==> src/rtl/rd_pkg.sv <==
// Shared encodings for the receive running-disparity path: RD states, symbol classes
// and the ones-count thresholds that separate them.
package rd_pkg;

  typedef enum logic [1:0] {
    RD_UNK = 2'b00,
    RD_NEG = 2'b01,
    RD_POS = 2'b10
  } rd_state_e;

  typedef enum logic [1:0] {
    NEUTRAL = 2'b00,
    POS     = 2'b01,
    NEG     = 2'b10,
    INVALID = 2'b11
  } sym_class_e;

  localparam logic [3:0] ONES_NEG     = 4'd4;
  localparam logic [3:0] ONES_NEUTRAL = 4'd5;
  localparam logic [3:0] ONES_POS     = 4'd6;

endpackage

==> src/rtl/rd_sym_class.sv <==
// Combinational 10b symbol classifier: popcount mapped to NEUTRAL/POS/NEG/INVALID.
module rd_sym_class
  import rd_pkg::*;
(
  input  logic [9:0]  i_sym,
  output sym_class_e  o_class
);

  logic [3:0] w_ones;

  always_comb begin
    w_ones = 4'd0;
    for (int i = 0; i < 10; i++) begin
      w_ones = w_ones + 4'(i_sym[i]);
    end
  end

  always_comb begin
    o_class = INVALID;
    unique case (w_ones)
      ONES_NEUTRAL: o_class = NEUTRAL;
      ONES_POS:     o_class = POS;
      ONES_NEG:     o_class = NEG;
      default:      o_class = INVALID;
    endcase
  end

endmodule

==> config.mk <==
export PLATFORM = asap7
export DESIGN_NAME = rd_sym_class
export DESIGN_NICKNAME = d
export VERILOG_FILES = /design/src/rtl/rd_pkg.sv /design/src/rtl/rd_sym_class.sv
export SDC_FILE = /design/constraint.sdc
export NUM_CORES = 1
export LEC_CHECK = 0
export ABC_AREA = 1
export BUFFER_PORTS_ARGS = -buffer_cell BUFx2_ASAP7_75t_R
export CAP_MARGIN = 25
export CORE_AREA = 1 1 5.1 5.3
export CORNER = BC
export DETAILED_ROUTE_END_ITERATION = 6
export DIE_AREA = 0 0 6.1 6.3
export PLACE_DENSITY = 0.38
export SYNTH_ARGS = -nofsm -noshare
export SYNTH_HDL_FRONTEND = slang
export SYNTH_SLANG_ARGS = --single-unit
==> constraint.sdc <==
# times in ps, capacitances in fF
create_clock -name vclk -period 380
set_input_delay 38 -clock vclk [all_inputs]
set_output_delay 38 -clock vclk [all_outputs]
set_load 1 [all_outputs]
==> flow_metrics.tcl <==
set metrics [dict create \
    cp.required_ps 342 \
    vdd_ir_drop_max_uv 2420 \
    syn_avg_cell_area_sq_um 0.109 \
    synth.top_cell.area_share_pct 43.3 \
    finalCriticalPeriod_ps 356 \
    critical_path_buf_inv_count 5 \
    power_frac_clock_pct 0 \
    dieArea_sq_um 38.4 \
    finalNonFillerCells 70 \
    drive_above_1_share_pct 42.5 \
    fmax_mhz 2810 \
    cts-hold-fix-buffers 0 \
    remaining_drc_errors 0 \
    start_kind "input port" \
    slew_headroom_pct 74.9 \
    worst_path_most_repeated_cell "FAx1" \
    max_cap_violations 0 \
    grt_usage_pct 1.64 \
    diodes 0 \
    ios 12 \
    hp-class "input port to output pin" \
    post_cts.repair.setup_buffers 0 \
    routedWlPerCell_microns 0.614 \
    critPathCaptureType "output pin" \
    slew_viol_final 0 \
    path_max_fanout 3 \
    p_switching_w 0.0000275 \
    fin_ws_ps 24.1 \
    rsz0062_at_grt "no" \
    utilization_pct 29.0 \
    area_growth_pct 68.0 \
    leakagePower_nw 2.64 \
    nets 58 \
    dp_slack_ps 20.3 \
    holdPathEnd "o_class[1]" \
    final.clkbuf_count 0 \
    synth_cell_types 10 \
    wirelength_microns 43 \
    overflow 0 \
    grt_pass1_vias 232 \
    dp.cells 70 \
    portBuffers 12 \
    yosys.area.top_type "FAx1" \
    syn_inst 26 \
    syn_area_sq_um 2.83 \
    setup_viol 0 \
    worst_pin_slew_ps 80.5 \
    fin_crit_sh_pct 93.7 \
    fill_cells 96 \
    start_util_pct 17.2 \
    grt_max_degree 4 \
    design.seq.count 0 \
    grt_first_pass_wirelength_microns 88 \
    dp_hpwl_microns 49.4 \
    path_cells "BUFx2 > INVx1 > FAx1 > INVx1 > FAx1 > INVx1 > FAx1 > AND2x2 > FAx1 > XOR2x2 > OAI21x1 > BUFx2" \
    cp_slowest_cell "FAx1" \
    sequentialPowerShare_pct 0 \
    final_antenna_net_count 0 \
    place_congestion 0.464 \
    share_comb_of_total_power_pct 100.0 \
    dr.pass1.iters 2 \
    fp.dieH_microns 6.30 \
    cts_resized 0 \
    max_stage_delay_ps 65 \
    routed_via_density 2.71 \
    die_w_microns 6.10 \
    num_rows 15 \
    drt_iter0_drc 8 \
    hold_depth 5 \
    min_from "i_sym[2]" \
    intPower_w 0.0000291 \
    setup_tns_ps 0 \
    vias 190 \
    yosysSeqAreaShare_pct 0 \
    synth.yosys.warnings 1 \
    synthesis.nets 42 \
    status "finished clean" \
    finalHoldViolCount 0 \
    cpLargestDelayFamily "adder cells" \
    swShare_pct 48.6 \
    regArea_sq_um 0 \
    holdWs_ps 125 \
    crit_type "input port to output pin" \
    cp.arrival_ps 318 \
    p_per_area_mw_per_mm2 11900 \
    synth_area_leaders "FAx1, INVx1, NOR2x1" \
    fp.coreArea_sq_um 16.4 \
]
## Yosys cell counts
cell     number
NOR2x1        2
NAND2x1       1
INVx1        11
OAI21x1       1
XNOR2x1       1
AND2x2        1
XOR2x1        1
XOR2x2        1
FAx1          6
NOR2x2        1
## routing by layer
layer  up-vias  routed length (microns)  GRT usage (%)
M7           -                        0              0
M6           0                        0              0
M5           0                        2          0.435
M4           2                       10           1.72
M3          14                       16           2.52
M2          91                       13           3.60
M1          83                        -              -
## metrics by stage
step / power, W / instance area (sq um)
floorplan: 0.0000425 / 2.83
global placement: 0.0000574 / 4.75
detailed placement: 0.0000575 / 4.75
CTS: 0.0000575 / 4.75
global route: 0.0000595 / 4.75
finish: 0.0000567 / 4.75
## worst min-delay path: stages
cell	delay, ps
BUFx2	12
NOR2x2	8
NOR2x1	8
OAI21x1	6
BUFx2	13
## worst max path at each step
stage	start	endpoint	slack, ps	cells past startpoint
after global routing	i_sym[7]	o_class[1]	10	12
after floorplan	i_sym[7]	o_class[1]	44	10
after global placement	i_sym[7]	o_class[1]	21	12
final	i_sym[7]	o_class[1]	24	12
after CTS	i_sym[7]	o_class[1]	20	12
after detailed placement	i_sym[7]	o_class[1]	20	12
## cell usage in the layout, fill, tap and decap left out
master and instances:
BUFx2 12, AND2x2 1, NAND2x1 1, NOR2x1 2, OAI21x1 1, XOR2x2 1, XNOR2x1 1, INVx1 11
XOR2x1 1, BUFx3 2, NOR2x2 1, FAx1 6
## power groups by stage
stage / logic, W / clock network (W) / registers, W
floorplan: 0.0000425 / 0 / 0
global placement: 0.0000574 / 0 / 0
detailed placement: 0.0000575 / 0 / 0
CTS: 0.0000575 / 0 / 0
global route: 0.0000595 / 0 / 0
finish: 0.0000567 / 0 / 0
## cell type report
type                            count  area (sq um)  share of cell area (%)
Multi-Input combinational cell     15          2.35                    49.4
Timing Repair Buffer               14          1.05                    22.1
Tap cell                           30         0.875                    18.4
Inverter                           11         0.481                    10.1
## kinds of logic after synthesis
logic type | synth area share (%)
AO/OA/AOI/OAI | 4.12
XOR/XNOR | 18.0
adder cells (fa/ha/maj) | 43.3
buffers and inverters | 17.0
AND/OR/NAND/NOR | 17.5
(Power assumes the default switching activity.)
